===== src/rtl/alu_arbiter.sv =====
// alu_arbiter
//   Shares one combinational ALU between NUM_REQ execute units. One requester
//   is granted per cycle and its operands/op are muxed straight to the ALU, so
//   the owner sees the result in the same cycle. A granted requester keeps the
//   ALU for as long as it holds req_valid; on release the remaining requesters
//   are arbitrated round-robin in that same cycle (no bubble).
//
// Ports
//   clk            system clock, rising edge
//   reset          asynchronous, active-low reset
//   req_valid      per-requester request, bit i = requester i
//   req_in_a/b     per-requester 33-bit operands, slice [33*i +: 33]
//   req_alu_op     per-requester 5-bit op, slice [5*i +: 5]
//   grant          one-hot grant (combinational, zero during reset)
//   alu_in_a/b     operands to the ALU (zero when nothing is granted)
//   alu_op         op to the ALU (IDLE_OP when nothing is granted)
//   alu_result     ALU output
//   req_result     alu_result broadcast; meaningful where grant is set
//   busy           registered, an owner is locked
//   owner          registered index of the locked owner
//   conflict_count registered, saturating count of cycles with a waiting requester
//
// state     | meaning
// ----------+--------------------------------------------------------------
// ST_IDLE   | no owner; grant goes to first requester at or after rr_ptr
// ST_LOCKED | owner holds the ALU while its request stays high; on release
//           | the others are arbitrated in the same cycle from owner+1

module alu_arbiter #(
    parameter int         NUM_REQ = 4,
    parameter logic [4:0] IDLE_OP = 5'd8,
    localparam int        IDX_W   = $clog2(NUM_REQ)
) (
    input  logic                   clk,
    input  logic                   reset,
    input  logic [NUM_REQ-1:0]     req_valid,
    input  logic [33*NUM_REQ-1:0]  req_in_a,
    input  logic [33*NUM_REQ-1:0]  req_in_b,
    input  logic [5*NUM_REQ-1:0]   req_alu_op,
    output logic [NUM_REQ-1:0]     grant,
    output logic [32:0]            alu_in_a,
    output logic [32:0]            alu_in_b,
    output logic [4:0]             alu_op,
    input  logic [31:0]            alu_result,
    output logic [31:0]            req_result,
    output logic                   busy,
    output logic [IDX_W-1:0]       owner,
    output logic [15:0]            conflict_count
);

    typedef enum logic {
        ST_IDLE   = 1'b0,
        ST_LOCKED = 1'b1
    } state_t;

    state_t             state_q, state_d;
    logic [IDX_W-1:0]   owner_q, owner_d;
    logic [IDX_W-1:0]   rr_ptr_q, rr_ptr_d;
    logic [15:0]        conflict_q, conflict_d;

    logic               gnt_any;
    logic [IDX_W-1:0]   gnt_idx;
    logic [IDX_W-1:0]   cand;

    always_ff @(posedge clk or negedge reset) begin
        if (!reset) begin
            state_q    <= ST_IDLE;
            owner_q    <= '0;
            rr_ptr_q   <= '0;
            conflict_q <= '0;
        end else begin
            state_q    <= state_d;
            owner_q    <= owner_d;
            rr_ptr_q   <= rr_ptr_d;
            conflict_q <= conflict_d;
        end
    end

    // Grant selection. Every grant loads rr_ptr with owner+1, so while locked
    // rr_ptr already points one past the owner and the release search can
    // start from rr_ptr in both states.
    always_comb begin
        gnt_any = 1'b0;
        gnt_idx = '0;
        cand    = '0;
        grant   = '0;
        if (reset) begin
            if (state_q == ST_LOCKED && req_valid[owner_q]) begin
                gnt_any = 1'b1;
                gnt_idx = owner_q;
            end else begin
                for (int k = 0; k < NUM_REQ; k++) begin
                    cand = IDX_W'((int'(rr_ptr_q) + k) % NUM_REQ);
                    if (!gnt_any && req_valid[cand]) begin
                        gnt_any = 1'b1;
                        gnt_idx = cand;
                    end
                end
            end
        end
        if (gnt_any) begin
            grant[gnt_idx] = 1'b1;
        end
    end

    always_comb begin
        state_d    = state_q;
        owner_d    = owner_q;
        rr_ptr_d   = rr_ptr_q;
        conflict_d = conflict_q;
        if (gnt_any) begin
            state_d  = ST_LOCKED;
            owner_d  = gnt_idx;
            rr_ptr_d = IDX_W'((int'(gnt_idx) + 1) % NUM_REQ);
        end else begin
            state_d  = ST_IDLE;
        end
        if (|(req_valid & ~grant) && conflict_q != 16'hFFFF) begin
            conflict_d = conflict_q + 16'd1;
        end
    end

    always_comb begin
        alu_in_a = '0;
        alu_in_b = '0;
        alu_op   = IDLE_OP;
        if (gnt_any) begin
            alu_in_a = req_in_a[33*int'(gnt_idx) +: 33];
            alu_in_b = req_in_b[33*int'(gnt_idx) +: 33];
            alu_op   = req_alu_op[5*int'(gnt_idx) +: 5];
        end
    end

    assign req_result     = alu_result;
    assign busy           = (state_q == ST_LOCKED);
    assign owner          = owner_q;
    assign conflict_count = conflict_q;

endmodule


===== config.mk =====
export PLATFORM = ihp-sg13g2
export DESIGN_NAME = alu_arbiter
export DESIGN_NICKNAME = d
export VERILOG_FILES = /design/src/rtl/alu_arbiter.sv
export SDC_FILE = /design/constraint.sdc
export NUM_CORES = 1
export LEC_CHECK = 0
export BUFFER_PORTS_ARGS = -buffer_cell sg13g2_buf_2
export CAP_MARGIN = 20
export CORE_ASPECT_RATIO = 1.1
export CORE_MARGIN = 22
export CORE_UTILIZATION = 40
export DETAILED_ROUTE_END_ITERATION = 16
export PLACE_DENSITY_LB_ADDON = 0.05
export SETUP_SLACK_MARGIN = 0.15
export SLEW_MARGIN = 20
export SYNTH_ARGS = -nofsm -noshare
export SYNTH_HDL_FRONTEND = slang
export SYNTH_SLANG_ARGS = --single-unit

===== constraint.sdc =====
create_clock -name clk -period 1.9 [get_ports clk]
set_input_delay 0.19 -clock clk [delete_from_list [all_inputs] [get_ports clk]]
set_output_delay 0.19 -clock clk [all_outputs]
set_load 0.05 [all_outputs]

==> reports/summary.json, run 1 <==
{
  "pwr": {
    "power.internal_w": 0.00305,
    "power_density_nw_per_um2": 407,
    "clock_power_share_pct": 6.0,
    "part_of_the_total_power_dissipated_in_combinational_logic_pct": 78.2,
    "power_frac_seq_pct": 15.8,
    "switching_share_pct": 42.8,
    "switching_power_w": 0.00228,
    "worst_ir_drop_vdd_mv": 8.50,
    "power.static_leakage_nw": 445
  },
  "worst_setup_path": {
    "timing.critical_path.cells": "or2_1 -> a21oi_1 -> o21ai_1 -> and2_2 -> buf_8 -> buf_1 -> buf_8 -> buf_8 -> nand2_1 -> a21o_1 -> a21oi_2 -> buf_8",
    "cp_data_arrival_time_ps": 1680,
    "end_kind": "output pin",
    "required_ps": 1710,
    "critical_path.max_stage_delay_ps": 210,
    "worstSetupStartpointType": "flip-flop",
    "timing_worst_setup_path_type": "flip-flop to output pin",
    "crit_path_max_fanout": 7,
    "cpMostUsedCell": "sg13g2_buf_8",
    "cpMaxStageDelayCell": "sg13g2_dfrbpq_2"
  },
  "cells_and_area": {
    "flow.area_growth_from_synthesis_pct": 81.5,
    "design.final.nets": 1345,
    "instances_no_fill": 1024,
    "post-route-cell-area_um2": 13100,
    "fraction_of_final_layout_cells_sized_beyond_drive_strength_1_pct": 59.0,
    "antenna_cells_inserted": 0
  },
  "drt": {
    "metal3_length_um": 15400,
    "drt_first_pass_iters": 7,
    "first_iter_violations": 362,
    "routed_wire_length_per_instance_um": 33.7,
    "wl_final_um": 34500,
    "metal4WireLength_um": 1340,
    "viasPerCell": 5.86,
    "detail_route.wirelength.metal2_um": 17700,
    "antenna_violating_nets_post_route": 0,
    "num_vias": 6003,
    "drc_errors": 0
  },
  "sta": {
    "timing.final.hold_violations": 0,
    "setup-violations-final": 0,
    "worst_slew_pin_slew_ps": 257,
    "period_share_pct": 98.3,
    "slew_headroom_pct": 89.8,
    "final_critical_path_setup_slack_ps": 32.4,
    "max_fanout_violation_count": 0,
    "fin_worst_hold_slack_ps": 292,
    "finalClockSkew_ps": 4.82,
    "clock.fmax_ghz": 0.535,
    "rsz0062_at_grt": "true",
    "period_needed_ps": 1870,
    "final-max-slew-violation-count": 0
  },
  "logic_synthesis": {
    "synth_largest_area_cell": "sg13g2_mux2_1",
    "yosys.cell_types.count": 33,
    "synth_seq_area_share_pct": 14.2,
    "ys_seq_elements": 21,
    "synthesis.area_um2": 7220,
    "synthCells": 585,
    "yosysWarningCount": 1,
    "synth_flop_cell": "sg13g2_dfrbpq_1",
    "synthesis.area_per_instance_um2": 12.4,
    "syn_nets": 907,
    "synth_top_cells_by_area": "sg13g2_mux2_1 (15%), sg13g2_dfrbpq_1 (14%), sg13g2_a21o_1 (8.3%), sg13g2_a21oi_1 (6.7%), sg13g2_nor2_1 (6.6%)",
    "synth_largest_type_area_fraction_pct": 15.3
  },
  "clock_tree": {
    "cts_buffer_depth": 2,
    "cts_inserted_buffers": 5,
    "clkLatencyLatePin_ps": 140,
    "cts_num_sinks": 21,
    "tritoncts": "built",
    "ctsHtreeMaxLevel": 2,
    "clkSlewWorstSetupHoldPaths_ps": 30,
    "clock_tree.root_cell": "sg13g2_buf_8",
    "cts-hold-fix-buffers": 0
  },
  "floorplanning": {
    "initial_utilization_pct": 40.5,
    "floorplan.tapcells": 0,
    "std_cell_rows": 37,
    "dieHeight_um": 185,
    "core-area_um2": 17900,
    "die_width_um": 172,
    "number_of_i_o_pins": 448,
    "dieArea_um2": 31800
  },
  "status": {
    "outcome": "completed"
  },
  "worst_hold_path": {
    "timing.hold.worst.class": "flip-flop to flip-flop"
  },
  "global_routing": {
    "grt_pass1_vias": 5895,
    "grt_max_degree": 9,
    "overflow": 0,
    "grt_usage_pct": 13.5,
    "first_pass_grt_wire_length_um": 46600,
    "antenna_violations_before_repair": 0
  },
  "place": {
    "placed_area_um2": 10900,
    "input_output_buffers": 383,
    "place_congestion": 0.662,
    "hpwlAfterDp_um": 28300,
    "placed_cells_incl_taps": 976,
    "post-place-ws_ps": 122
  },
  "run": {
    "max-cap-violations": 0
  }
}
area by class of cell:
class,instances,area [µm²]
Clock inverter,3,16.3
Clock buffer,5,118
Inverter,12,65.3
Multi-Input combinational cell,460,5620
Sequential cell,21,1040
Fill cell,828,4740
Timing Repair Buffer,523,6260
timing repair:
item	4_1_cts	5_1_grt
setup endpoints to repair	72	82
gates resized for setup	175	107
pin swaps	54	64
setup buffers	13	27
endpoints found under the hold margin	0	0
routing by layer:
metal / vias to the layer above / track usage [%] / part of all wire [%]
Metal5: - / 0 / 0.12
Metal4: 8 / 0.477 / 3.9
Metal2: 2823 / 33.5 / 51
Metal1: 2931 / - / -
Metal3: 241 / 21.3 / 45
synthesized netlist by cell type, types with 8 or more instances:
cell type and count:
sg13g2_a21oi_1 53, sg13g2_buf_4 11, sg13g2_mux2_2 8, sg13g2_nand3_1 43
sg13g2_dfrbpq_1 21, sg13g2_xor2_1 8, sg13g2_buf_1 54, sg13g2_buf_2 16
sg13g2_a21o_1 47, sg13g2_mux2_1 61, sg13g2_nor2_1 66, sg13g2_a22oi_1 42
sg13g2_nor3_1 17, sg13g2_buf_8 8, sg13g2_nor3_2 16, sg13g2_and2_1 10
sg13g2_nand2_1 50, sg13g2_inv_1 12
cell usage in the layout (no fill, tap or decap), drive strengths merged, types with 3 or more instances in the layout:
master | synthesis | layout
buf | 92 | 528
mux2 | 69 | 69
nor2 | 68 | 68
a21oi | 56 | 56
nand2 | 51 | 51
a21o | 50 | 50
nand3 | 43 | 43
a22oi | 42 | 42
nor3 | 33 | 33
dfrbpq | 21 | 21
inv | 12 | 15
and2 | 10 | 10
xor2 | 8 | 8
nand2b | 5 | 5
o21ai | 5 | 5
nand4 | 5 | 5
nand3b | 3 | 3
and4 | 3 | 3
xnor2 | 3 | 3
state kept, by name (all words and copies together) (netlist names):
name / cells
rr_ptr_q: 2
owner: 2
busy: 1
conflict_count: 16
power groups by stage:
stage	logic (W)	registers, W	clock network, W
finish	0.00417	0.000842	0.000319
CTS	0.00365	0.000837	0.000318
global route	0.00437	0.000858	0.000340
floorplan	0.00217	0.000965	0
detailed placement	0.00310	0.000843	0
global placement	0.00306	0.000839	0
metrics by stage:
step	total power, W	utilization, %	setup TNS (ps)
6_report	0.00533	73.5	0
5_1_grt	0.00557	73.5	-106
4_1_cts	0.00481	68.2	0
3_5_place_dp	0.00395	61.0	0
3_3_place_gp	0.00390	61.0	0
2_1_floorplan	0.00313	-	0
critical path: cells and delay by family (launching register included):
kind / cells / cell delay [ps]
AND/OR/NAND/NOR: 3 / 350
AO/OA/AOI/OAI: 4 / 530
buffers and inverters: 5 / 450
flip-flops: 1 / 210
kinds of logic after synthesis:
family	synth area share (%)
muxes	17.5
xor gates and xnor gates	2.21
DFF	14.2
and+or+nand+nor	27.7
AOI/OAI and AO/OA	23.3
buffers and inverters	15.0
final timing paths:
check | cells after the start | end | slack (ps) | from
max | 12 | alu_in_b[14] | 30 | rr_ptr_q[1]
max in group asynchronous | 3 | conflict_count[14] | 1150 | reset
min | 1 | conflict_count[11] | 290 | conflict_count[11]
min reg2reg | 1 | conflict_count[11] | 290 | conflict_count[11]
min in group asynchronous | 2 | conflict_count[11] | 460 | reset
max reg2reg | 13 | conflict_count[12] | 140 | owner[1]
Power figures use the tool's default switching activity.
==> inputs of run 2 (changes only) <==
- MAX_ROUTING_LAYER: default -> Metal4
==> run 2 against run 1 <==
Against the previous run:
- global-route usage up 5.2 points
- die area unchanged
- sequential cell count unchanged
- clock power about the same
- wire length up 0.90%
- critical endpoint is now alu_in_b[23]
- largest power group unchanged
- highest routed layer is now Metal4
==> reports/summary.json, run 2 (synthesized netlist as in run 1, its figures left out) <==
{
  "worst_setup_path": {
    "reg2reg_to": {"value": "conflict_count[10]", "change": "was conflict_count[12]"},
    "critical_path.reg2reg.startpoint": {"value": "owner[1]", "change": "unchanged"},
    "worstSetupStartpointType": {"value": "flip-flop", "change": "unchanged"},
    "timing_worst_setup_path_type": {"value": "flip-flop to output pin", "change": "unchanged"},
    "end_kind": {"value": "output pin", "change": "unchanged"},
    "cp_data_arrival_time": {"value": 1670, "unit": "ps", "change": "was 1680 ps"},
    "r2r_setup_slack": {"value": 130, "unit": "ps", "change": "was 140 ps"},
    "required": {"value": 1710, "unit": "ps", "change": "about the same"},
    "worst-r2r-cell-count": {"value": 13, "change": "unchanged"},
    "crit_path_max_fanout": {"value": 7, "change": "unchanged"}
  },
  "clock_tree": {
    "clock_tree.root_cell": {"value": "sg13g2_buf_8", "change": "unchanged"},
    "cts_inserted_buffers": {"value": 5, "change": "unchanged"},
    "cts_num_sinks": {"value": 21, "change": "unchanged"},
    "clkLatencyLatePin": {"value": 140, "unit": "ps", "change": "about the same"},
    "clkSlewWorstSetupHoldPaths": {"value": 30, "unit": "ps", "change": "about the same"},
    "cts_buffer_depth": {"value": 2, "change": "unchanged"},
    "ctsHtreeMaxLevel": {"value": 2, "change": "unchanged"},
    "tritoncts": {"value": "built", "change": "unchanged"}
  },
  "sta": {
    "timing.final.hold_violations": {"value": 0, "change": "unchanged"},
    "period_share": {"value": 97.8, "unit": "%", "change": "was 98.3%"},
    "period_needed": {"value": 1860, "unit": "ps", "change": "was 1870 ps"},
    "final-max-slew-violation-count": {"value": 0, "change": "unchanged"},
    "fin_worst_hold_slack": {"value": 291, "unit": "ps", "change": "was 292 ps"},
    "clock.fmax": {"value": 0.538, "unit": "GHz", "change": "was 0.535 GHz"},
    "setup-violations-final": {"value": 0, "change": "unchanged"},
    "rsz0062_at_grt": {"value": "true", "change": "unchanged"},
    "max_fanout_violation_count": {"value": 0, "change": "unchanged"},
    "slew_headroom": {"value": 89.6, "unit": "%", "change": "was 89.8%"},
    "finalClockSkew": {"value": 5.18, "unit": "ps", "change": "was 4.82 ps"},
    "worst_slew_pin_slew": {"value": 261, "unit": "ps", "change": "was 257 ps"}
  },
  "global_routing": {
    "grt_max_degree": {"value": 9, "change": "unchanged"},
    "antenna_violations_before_repair": {"value": 0, "change": "unchanged"},
    "grt_pass1_vias": {"value": 5954, "change": "was 5895"},
    "first_pass_grt_wire_length": {"value": 46800, "unit": "µm", "change": "was 46600 µm"},
    "overflow": {"value": 0, "change": "unchanged"},
    "grt_usage": {"value": 18.6, "unit": "%", "change": "was 13.5%"}
  },
  "drt": {
    "drt_first_pass_iters": {"value": 4, "change": "was 7"},
    "num_vias": {"value": 5967, "change": "was 6003"},
    "metal4WireLength": {"value": 1200, "unit": "µm", "change": "was 1340 µm"},
    "drc_errors": {"value": 0, "change": "unchanged"},
    "routed_wire_length_per_instance": {"value": 34.1, "unit": "µm", "change": "was 33.7 µm"},
    "metal3_length": {"value": 15500, "unit": "µm", "change": "was 15400 µm"},
    "antenna_violating_nets_post_route": {"value": 0, "change": "unchanged"},
    "detail_route.wirelength.metal2": {"value": 18100, "unit": "µm", "change": "was 17700 µm"},
    "viasPerCell": {"value": 5.84, "change": "was 5.86"},
    "first_iter_violations": {"value": 348, "change": "was 362"},
    "wl_final": {"value": 34800, "unit": "µm", "change": "was 34500 µm"}
  },
  "pwr": {
    "worst_ir_drop_vdd": {"value": 7.95, "unit": "mV", "change": "was 8.50 mV"},
    "power_density": {"value": 409, "unit": "nW/µm²", "change": "was 407 nW/µm²"},
    "power.static_leakage": {"value": 443, "unit": "nW", "change": "was 445 nW"}
  },
  "floorplanning": {
    "floorplan.tapcells": {"value": 0, "change": "unchanged"},
    "core-area": {"value": 17900, "unit": "µm²", "change": "unchanged"},
    "dieArea": {"value": 31800, "unit": "µm²", "change": "unchanged"},
    "initial_utilization": {"value": 40.5, "unit": "%", "change": "unchanged"},
    "std_cell_rows": {"value": 37, "change": "unchanged"},
    "number_of_i_o_pins": {"value": 448, "change": "unchanged"},
    "dieHeight": {"value": 185, "unit": "µm", "change": "unchanged"},
    "die_width": {"value": 172, "unit": "µm", "change": "unchanged"}
  },
  "cells_and_area": {
    "highest_count_cells_in_the_layout_ignoring_fill_and_taps": {"value": "sg13g2_buf_2 (341), sg13g2_buf_8 (105), sg13g2_mux2_1 (61), sg13g2_buf_1 (60), sg13g2_nor2_2 (52)", "change": "was sg13g2_buf_2 (339), sg13g2_buf_8 (100), sg13g2_buf_1 (65), sg13g2_mux2_1 (61), sg13g2_a21oi_2 (49)"},
    "antenna_cells_inserted": {"value": 0, "change": "unchanged"},
    "post-route-cell-area": {"value": 13200, "unit": "µm²", "change": "was 13100 µm²"},
    "design.final.nets": {"value": 1342, "change": "was 1345"},
    "nFillCells": {"value": 821, "change": "was 828"},
    "largest_register_ff_count": {"value": 16, "change": "unchanged"},
    "layout_commonest_cell": {"value": "sg13g2_buf_2", "change": "unchanged"},
    "flow.area_growth_from_synthesis": {"value": 83.4, "unit": "%", "change": "was 81.5%"},
    "fraction_of_final_layout_cells_sized_beyond_drive_strength_1": {"value": 61.3, "unit": "%", "change": "was 59.0%"}
  },
  "place": {
    "input_output_buffers": {"value": 383, "change": "unchanged"},
    "place_congestion": {"value": 0.842, "change": "was 0.662"},
    "hpwlAfterDp": {"value": 28300, "unit": "µm", "change": "unchanged"},
    "placed_area": {"value": 10900, "unit": "µm²", "change": "unchanged"}
  },
  "worst_hold_path": {
    "worstHoldEndpoint": {"value": "conflict_count[11]", "change": "unchanged"},
    "timing.hold.worst.class": {"value": "flip-flop to flip-flop", "change": "unchanged"},
    "worst_hold_startpoint": {"value": "conflict_count[11]", "change": "unchanged"},
    "hold_depth": {"value": 1, "change": "unchanged"}
  },
  "status": {
    "outcome": {"value": "completed", "change": "unchanged"}
  },
  "run": {
    "max-cap-violations": {"value": 0, "change": "unchanged"}
  }
}
==> run 2: cell type report <==
type | count | area (µm²) | area share, %
Timing Repair Buffer | 520 | 6320 | 47.7
Multi-Input combinational cell | 460 | 5690 | 43.0
Inverter | 12 | 67.1 | 0.507
Clock buffer | 5 | 118 | 0.890
Clock inverter | 3 | 16.3 | 0.123
Sequential cell | 21 | 1040 | 7.83
==> run 2: where the power goes <==
| part | internal, W | switching [W] |
|---|---|---|
| logic | 0.00215 | 0.00211 |
| registers | 0.000753 | 0.0000915 |
| clock network | 0.000199 | 0.000118 |
| total | 0.00310 | 0.00232 |
==> run 2: worst max-delay path: stages, from the launching register on <==
cell	delay (ps)
sg13g2_dfrbpq_2	210
sg13g2_mux2_2	200
sg13g2_a22oi_1	110
sg13g2_o21ai_1	130
sg13g2_and2_2	130
sg13g2_buf_8	90
sg13g2_nor2_2	120
sg13g2_buf_8	130
sg13g2_buf_2	100
sg13g2_a22oi_1	90
sg13g2_a21oi_2	100
sg13g2_buf_8	110
==> run 2: layer usage <==
metal,part of all wire (%),GRT usage (%),vias up
Metal2,52,33.4,2846
Metal4,3.4,0.477,0
Metal3,44,21.3,196
Metal1,-,-,2925
Metal5,0,-,-
==> run 2: worst max-delay path by stage <==
stage / startpoint / endpoint / slack, ps
after floorplan: owner[1] / alu_op[3] / 190
after global placement: req_valid[3] / alu_in_a[25] / 160
after detailed placement: req_valid[0] / alu_in_a[16] / 120
after CTS: owner[1] / alu_in_b[9] / 90
after global routing: owner[1] / alu_op[3] / -30
final: owner[1] / alu_in_b[23] / 40
==> run 2: through the flow <==
step / setup WS, ps / util, % / setup TNS (ps) / total power [W] / cells
after floorplan: 185 / - / 0 / 0.00313 / 585
after global placement: 156 / 61.0 / 0 / 0.00390 / 976
after detailed placement: 122 / 61.0 / 0 / 0.00395 / 976
after CTS: 87.7 / 68.2 / 0 / 0.00481 / 997
after global routing: -30.8 / 74.2 / -233 / 0.00565 / 1021
final: 42.4 / 74.2 / 0 / 0.00542 / 1021
==> run 2: what timing repair did <==
action                     in CTS  in global routing
hold buffers                    0                  0
gates resized for setup       175                135
setup buffers                  13                 24
setup endpoints to repair      72                 82
pin swaps                      54                 88
==> inputs of run 3 (changes only) <==
- ABC_AREA: default -> 1
==> run 3 against run 2 <==
Against the previous run:
- the run now ends with negative setup slack unresolved
- worst hold slack got worse by 46 ps
- sequential power grew 4.1%
- register-to-register slack worse by 440 ps
- cell count increased by 17%
- critical path depth is 6 higher
- final area increased by 15%
- via count rose by 23%
- setup slack lost 390 ps
- clock skew rose by 3.7 ps
- clock power fell by 32%
- sequential share of layout area down 1.0 points
- critical path type unchanged
- highest routed layer unchanged
==> reports/summary.json, run 3 <==
{
  "status": {
    "outcome": {"value": "finished with violations", "change": "was completed"},
    "failed_checks": "negative setup slack"
  },
  "logic_synthesis": {
    "synth_seq_area_share": {"value": 14.9, "unit": "%", "change": "was 14.2%"},
    "library_cell_with_the_highest_instance_count_after_synthesis": {"value": "sg13g2_nand2_1", "change": "was sg13g2_nor2_1"},
    "synthCells": {"value": 706, "change": "was 585"},
    "yosysWarningCount": {"value": 1, "change": "unchanged"},
    "synth_flop_cell": {"value": "sg13g2_dfrbpq_1", "change": "unchanged"},
    "ys_seq_elements": {"value": 21, "change": "unchanged"},
    "synth_top_cells_by_count": {"value": "sg13g2_nand2_1 (335), sg13g2_a21oi_1 (79), sg13g2_and3_1 (70)", "change": "was sg13g2_nor2_1 (66), sg13g2_mux2_1 (61), sg13g2_buf_1 (54)"},
    "synth_top_cells_by_area": {"value": "sg13g2_nand2_1 (35%), sg13g2_dfrbpq_1 (15%), sg13g2_and3_1 (13%), sg13g2_a21oi_1 (10%), sg13g2_buf_1 (6.1%)", "change": "was sg13g2_mux2_1 (15%), sg13g2_dfrbpq_1 (14%), sg13g2_a21o_1 (8.3%), sg13g2_a21oi_1 (6.7%), sg13g2_nor2_1 (6.6%)"},
    "synthesis.area": {"value": 6880, "unit": "µm²", "change": "was 7220 µm²"},
    "synth_largest_area_cell": {"value": "sg13g2_nand2_1", "change": "was sg13g2_mux2_1"},
    "synth_largest_type_area_fraction": {"value": 35.3, "unit": "%", "change": "was 15.3%"},
    "synthesis.area_per_instance": {"value": 9.75, "unit": "µm²", "change": "was 12.4 µm²"},
    "syn_nets": {"value": 1028, "change": "was 907"},
    "yosys.cell_types.count": {"value": 26, "change": "was 33"}
  },
  "drt": {
    "highest_layer": {"value": "Metal4", "change": "unchanged"},
    "metal4WireLength": {"value": 4360, "unit": "µm", "change": "was 1200 µm"},
    "viasPerCell": {"value": 6.16, "change": "was 5.84"},
    "drc_errors": {"value": 0, "change": "unchanged"},
    "first_iter_violations": {"value": 702, "change": "was 348"},
    "antenna_violating_nets_post_route": {"value": 0, "change": "unchanged"},
    "detail_route.wirelength.metal2": {"value": 20300, "unit": "µm", "change": "was 18100 µm"},
    "wl_final": {"value": 42600, "unit": "µm", "change": "was 34800 µm"},
    "metal3_length": {"value": 18000, "unit": "µm", "change": "was 15500 µm"},
    "drt_first_pass_iters": {"value": 5, "change": "was 4"},
    "routed_wire_length_per_instance": {"value": 35.7, "unit": "µm", "change": "was 34.1 µm"},
    "num_vias": {"value": 7356, "change": "was 5967"}
  },
  "place": {
    "hpwlAfterDp": {"value": 29900, "unit": "µm", "change": "was 28300 µm"},
    "place_congestion": {"value": 0.932, "change": "was 0.842"},
    "placed_area": {"value": 11400, "unit": "µm²", "change": "was 10900 µm²"},
    "input_output_buffers": {"value": 383, "change": "unchanged"},
    "post-place-ws": {"value": -234, "unit": "ps", "change": "was 122 ps"}
  },
  "cells_and_area": {
    "fin_util": {"value": 89.8, "unit": "%", "change": "was 74.2%"},
    "flow.area_growth_from_synthesis": {"value": 122, "unit": "%", "change": "was 83.4%"},
    "fraction_of_final_layout_cells_sized_beyond_drive_strength_1": {"value": 64.0, "unit": "%", "change": "was 61.3%"},
    "design.final.nets": {"value": 1516, "change": "was 1342"},
    "largest_register_ff_count": {"value": 16, "change": "unchanged"},
    "layout_commonest_cell": {"value": "sg13g2_buf_2", "change": "unchanged"},
    "antenna_cells_inserted": {"value": 0, "change": "unchanged"},
    "post-route-cell-area": {"value": 15300, "unit": "µm²", "change": "was 13200 µm²"},
    "highest_count_cells_in_the_layout_ignoring_fill_and_taps": {"value": "sg13g2_buf_2 (329), sg13g2_nand2_1 (186), sg13g2_nand2_2 (175), sg13g2_buf_8 (115), sg13g2_a21oi_2 (74)", "change": "was sg13g2_buf_2 (341), sg13g2_buf_8 (105), sg13g2_mux2_1 (61), sg13g2_buf_1 (60), sg13g2_nor2_2 (52)"}
  },
  "worst_setup_path": {
    "cp_data_arrival_time": {"value": 2060, "unit": "ps", "change": "was 1670 ps"},
    "required": {"value": 1710, "unit": "ps", "change": "about the same"},
    "critical_path.max_stage_delay": {"value": 240, "unit": "ps", "change": "was 210 ps"},
    "end_kind": {"value": "output pin", "change": "unchanged"},
    "timing.critical_path.cells": {"value": "buf_2 -> xor2_1 -> nor2_2 -> nor2_2 -> nand2_2 -> a21oi_2 -> nand2_2 -> nand2_2 -> nand3_1 -> inv_2 -> buf_8 -> buf_4 -> buf_8 -> nand2_1 -> and3_1 -> a21oi_2 -> buf_8", "change": "was mux2_2 -> a22oi_1 -> o21ai_1 -> and2_2 -> buf_8 -> nor2_2 -> buf_8 -> buf_2 -> a22oi_1 -> a21oi_2 -> buf_8"},
    "timing_worst_setup_path_type": {"value": "flip-flop to output pin", "change": "unchanged"},
    "crit_path_max_fanout": {"value": 7, "change": "unchanged"},
    "r2r_setup_slack": {"value": -310, "unit": "ps", "change": "was 130 ps"},
    "cpMaxStageDelayCell": {"value": "sg13g2_dfrbpq_2", "change": "unchanged"},
    "critical_path.reg2reg.startpoint": {"value": "rr_ptr_q[1]", "change": "was owner[1]"},
    "worst-r2r-cell-count": {"value": 23, "change": "was 13"},
    "reg2reg_to": {"value": "rr_ptr_q[0]", "change": "was conflict_count[10]"},
    "total_buffers_and_inverters_traversed_by_the_critical_path": {"value": 6, "change": "was 4"},
    "critPathTopFamily": {"value": "simple AND/OR/NAND/NOR gates", "change": "was buffers and inverters"},
    "worst_setup_path_startpoint": {"value": "rr_ptr_q[0]", "change": "was owner[1]"},
    "worstSetupStartpointType": {"value": "flip-flop", "change": "unchanged"}
  },
  "sta": {
    "finalClockSkew": {"value": 8.86, "unit": "ps", "change": "was 5.18 ps"},
    "final.setup.tns": {"value": -21010, "unit": "ps", "change": "was 0 ps"},
    "period_share": {"value": 118, "unit": "%", "change": "was 97.8%"},
    "clock.fmax": {"value": 0.444, "unit": "GHz", "change": "was 0.538 GHz"},
    "max_fanout_violation_count": {"value": 0, "change": "unchanged"},
    "setup-violations-final": {"value": 91, "change": "was 0"},
    "worst_slew_pin_slew": {"value": 328, "unit": "ps", "change": "was 261 ps"},
    "timing.final.hold_violations": {"value": 0, "change": "unchanged"},
    "period_needed": {"value": 2250, "unit": "ps", "change": "was 1860 ps"},
    "rsz0062_at_grt": {"value": "true", "change": "unchanged"},
    "final_critical_path_setup_slack": {"value": -351, "unit": "ps", "change": "was 42.4 ps"},
    "final-max-slew-violation-count": {"value": 0, "change": "unchanged"},
    "slew_headroom": {"value": 86.9, "unit": "%", "change": "was 89.6%"}
  },
  "clock_tree": {
    "clock_tree.root_cell": {"value": "sg13g2_buf_4", "change": "was sg13g2_buf_8"},
    "tritoncts": {"value": "built", "change": "unchanged"},
    "cts_num_sinks": {"value": 21, "change": "unchanged"},
    "cts-hold-fix-buffers": {"value": 0, "change": "unchanged"},
    "clkLatencyLatePin": {"value": 200, "unit": "ps", "change": "was 140 ps"},
    "clkSlewWorstSetupHoldPaths": {"value": 50, "unit": "ps", "change": "was 30 ps"},
    "cts_buffer_depth": {"value": 2, "change": "unchanged"},
    "cts_inserted_buffers": {"value": 5, "change": "unchanged"},
    "ctsHtreeMaxLevel": {"value": 2, "change": "unchanged"}
  },
  "floorplanning": {
    "die_width": {"value": 169, "unit": "µm", "change": "was 172 µm"},
    "initial_utilization": {"value": 40.5, "unit": "%", "change": "about the same"},
    "std_cell_rows": {"value": 36, "change": "was 37"},
    "dieHeight": {"value": 182, "unit": "µm", "change": "was 185 µm"},
    "floorplan.tapcells": {"value": 0, "change": "unchanged"},
    "dieArea": {"value": 30700, "unit": "µm²", "change": "was 31800 µm²"},
    "core-area": {"value": 17000, "unit": "µm²", "change": "was 17900 µm²"},
    "number_of_i_o_pins": {"value": 448, "change": "unchanged"}
  },
  "pwr": {
    "power.static_leakage": {"value": 340, "unit": "nW", "change": "was 443 nW"},
    "worst_ir_drop_vdd": {"value": 24.7, "unit": "mV", "change": "was 7.95 mV"},
    "power_density": {"value": 812, "unit": "nW/µm²", "change": "was 409 nW/µm²"}
  },
  "worst_hold_path": {
    "timing.hold.worst.class": {"value": "input pin to asynchronous set/reset pin", "change": "was flip-flop to flip-flop"}
  },
  "run": {
    "max-cap-violations": {"value": 0, "change": "unchanged"}
  },
  "global_routing": {
    "grt_usage": {"value": 21.4, "unit": "%", "change": "was 18.6%"},
    "overflow": {"value": 0, "change": "unchanged"},
    "grt_pass1_vias": {"value": 6578, "change": "was 5954"},
    "antenna_violations_before_repair": {"value": 0, "change": "unchanged"},
    "first_pass_grt_wire_length": {"value": 52200, "unit": "µm", "change": "was 46800 µm"},
    "grt_max_degree": {"value": 9, "change": "unchanged"}
  }
}
run 3: routing by layer:
| metal | GRT usage (%) | up-vias |
|---|---|---|
| Metal3 | 25.0 | 543 |
| Metal5 | - | - |
| Metal4 | 0.728 | 0 |
| Metal2 | 37.4 | 3583 |
| Metal1 | - | 3230 |
run 3: cell families after synthesis:
group	share of synthesized area [%]
and+or+nand+nor	59.4
buffers and inverters	10.8
AOI/OAI and AO/OA	11.4
DFF	14.9
xor gates and xnor gates	3.37
run 3: per-stage QoR:
stage | std cells | power [W] | hold slack (ps)
after floorplan | 706 | 0.00511 | 287
final | 1195 | 0.0124 | 244
after detailed placement | 1123 | 0.00754 | 290
after global routing | 1195 | 0.0128 | 238
after CTS | 1170 | 0.0105 | 241
after global placement | 1120 | 0.00748 | 289
run 3: worst max path at each step:
stage / slack (ps) / depth (start not counted) / to
2_1_floorplan: 140 / 16 / conflict_count[10]
3_3_place_gp: -20 / 18 / alu_in_a[7]
3_5_place_dp: -230 / 18 / alu_in_a[19]
4_1_cts: -100 / 18 / alu_in_b[23]
5_1_grt: -450 / 25 / owner[0]
6_report: -350 / 17 / alu_in_a[29]
run 3: final cells by class:
| type | count | area (µm²) |
|---|---|---|
| repair buffers | 558 | 7900 |
| fillers | 503 | 1730 |
| multi-input cells | 587 | 6090 |
| flip-flops and latches | 21 | 1040 |
| clock buffers | 5 | 72.6 |
| inverters | 21 | 129 |
| clock inverters | 3 | 16.3 |
run 3: what timing repair did:
item / in CTS / in global routing
resized for setup: 305 / 146
endpoints found under the setup margin: 90 / 93
pin swaps: 94 / 109
setup buffers: 39 / 25
run 3: where the power goes:
group          switching (W)  internal [W]
sequential          0.000108      0.000770
combinational        0.00535       0.00593
clock               0.000115      0.000102
total                0.00558       0.00680
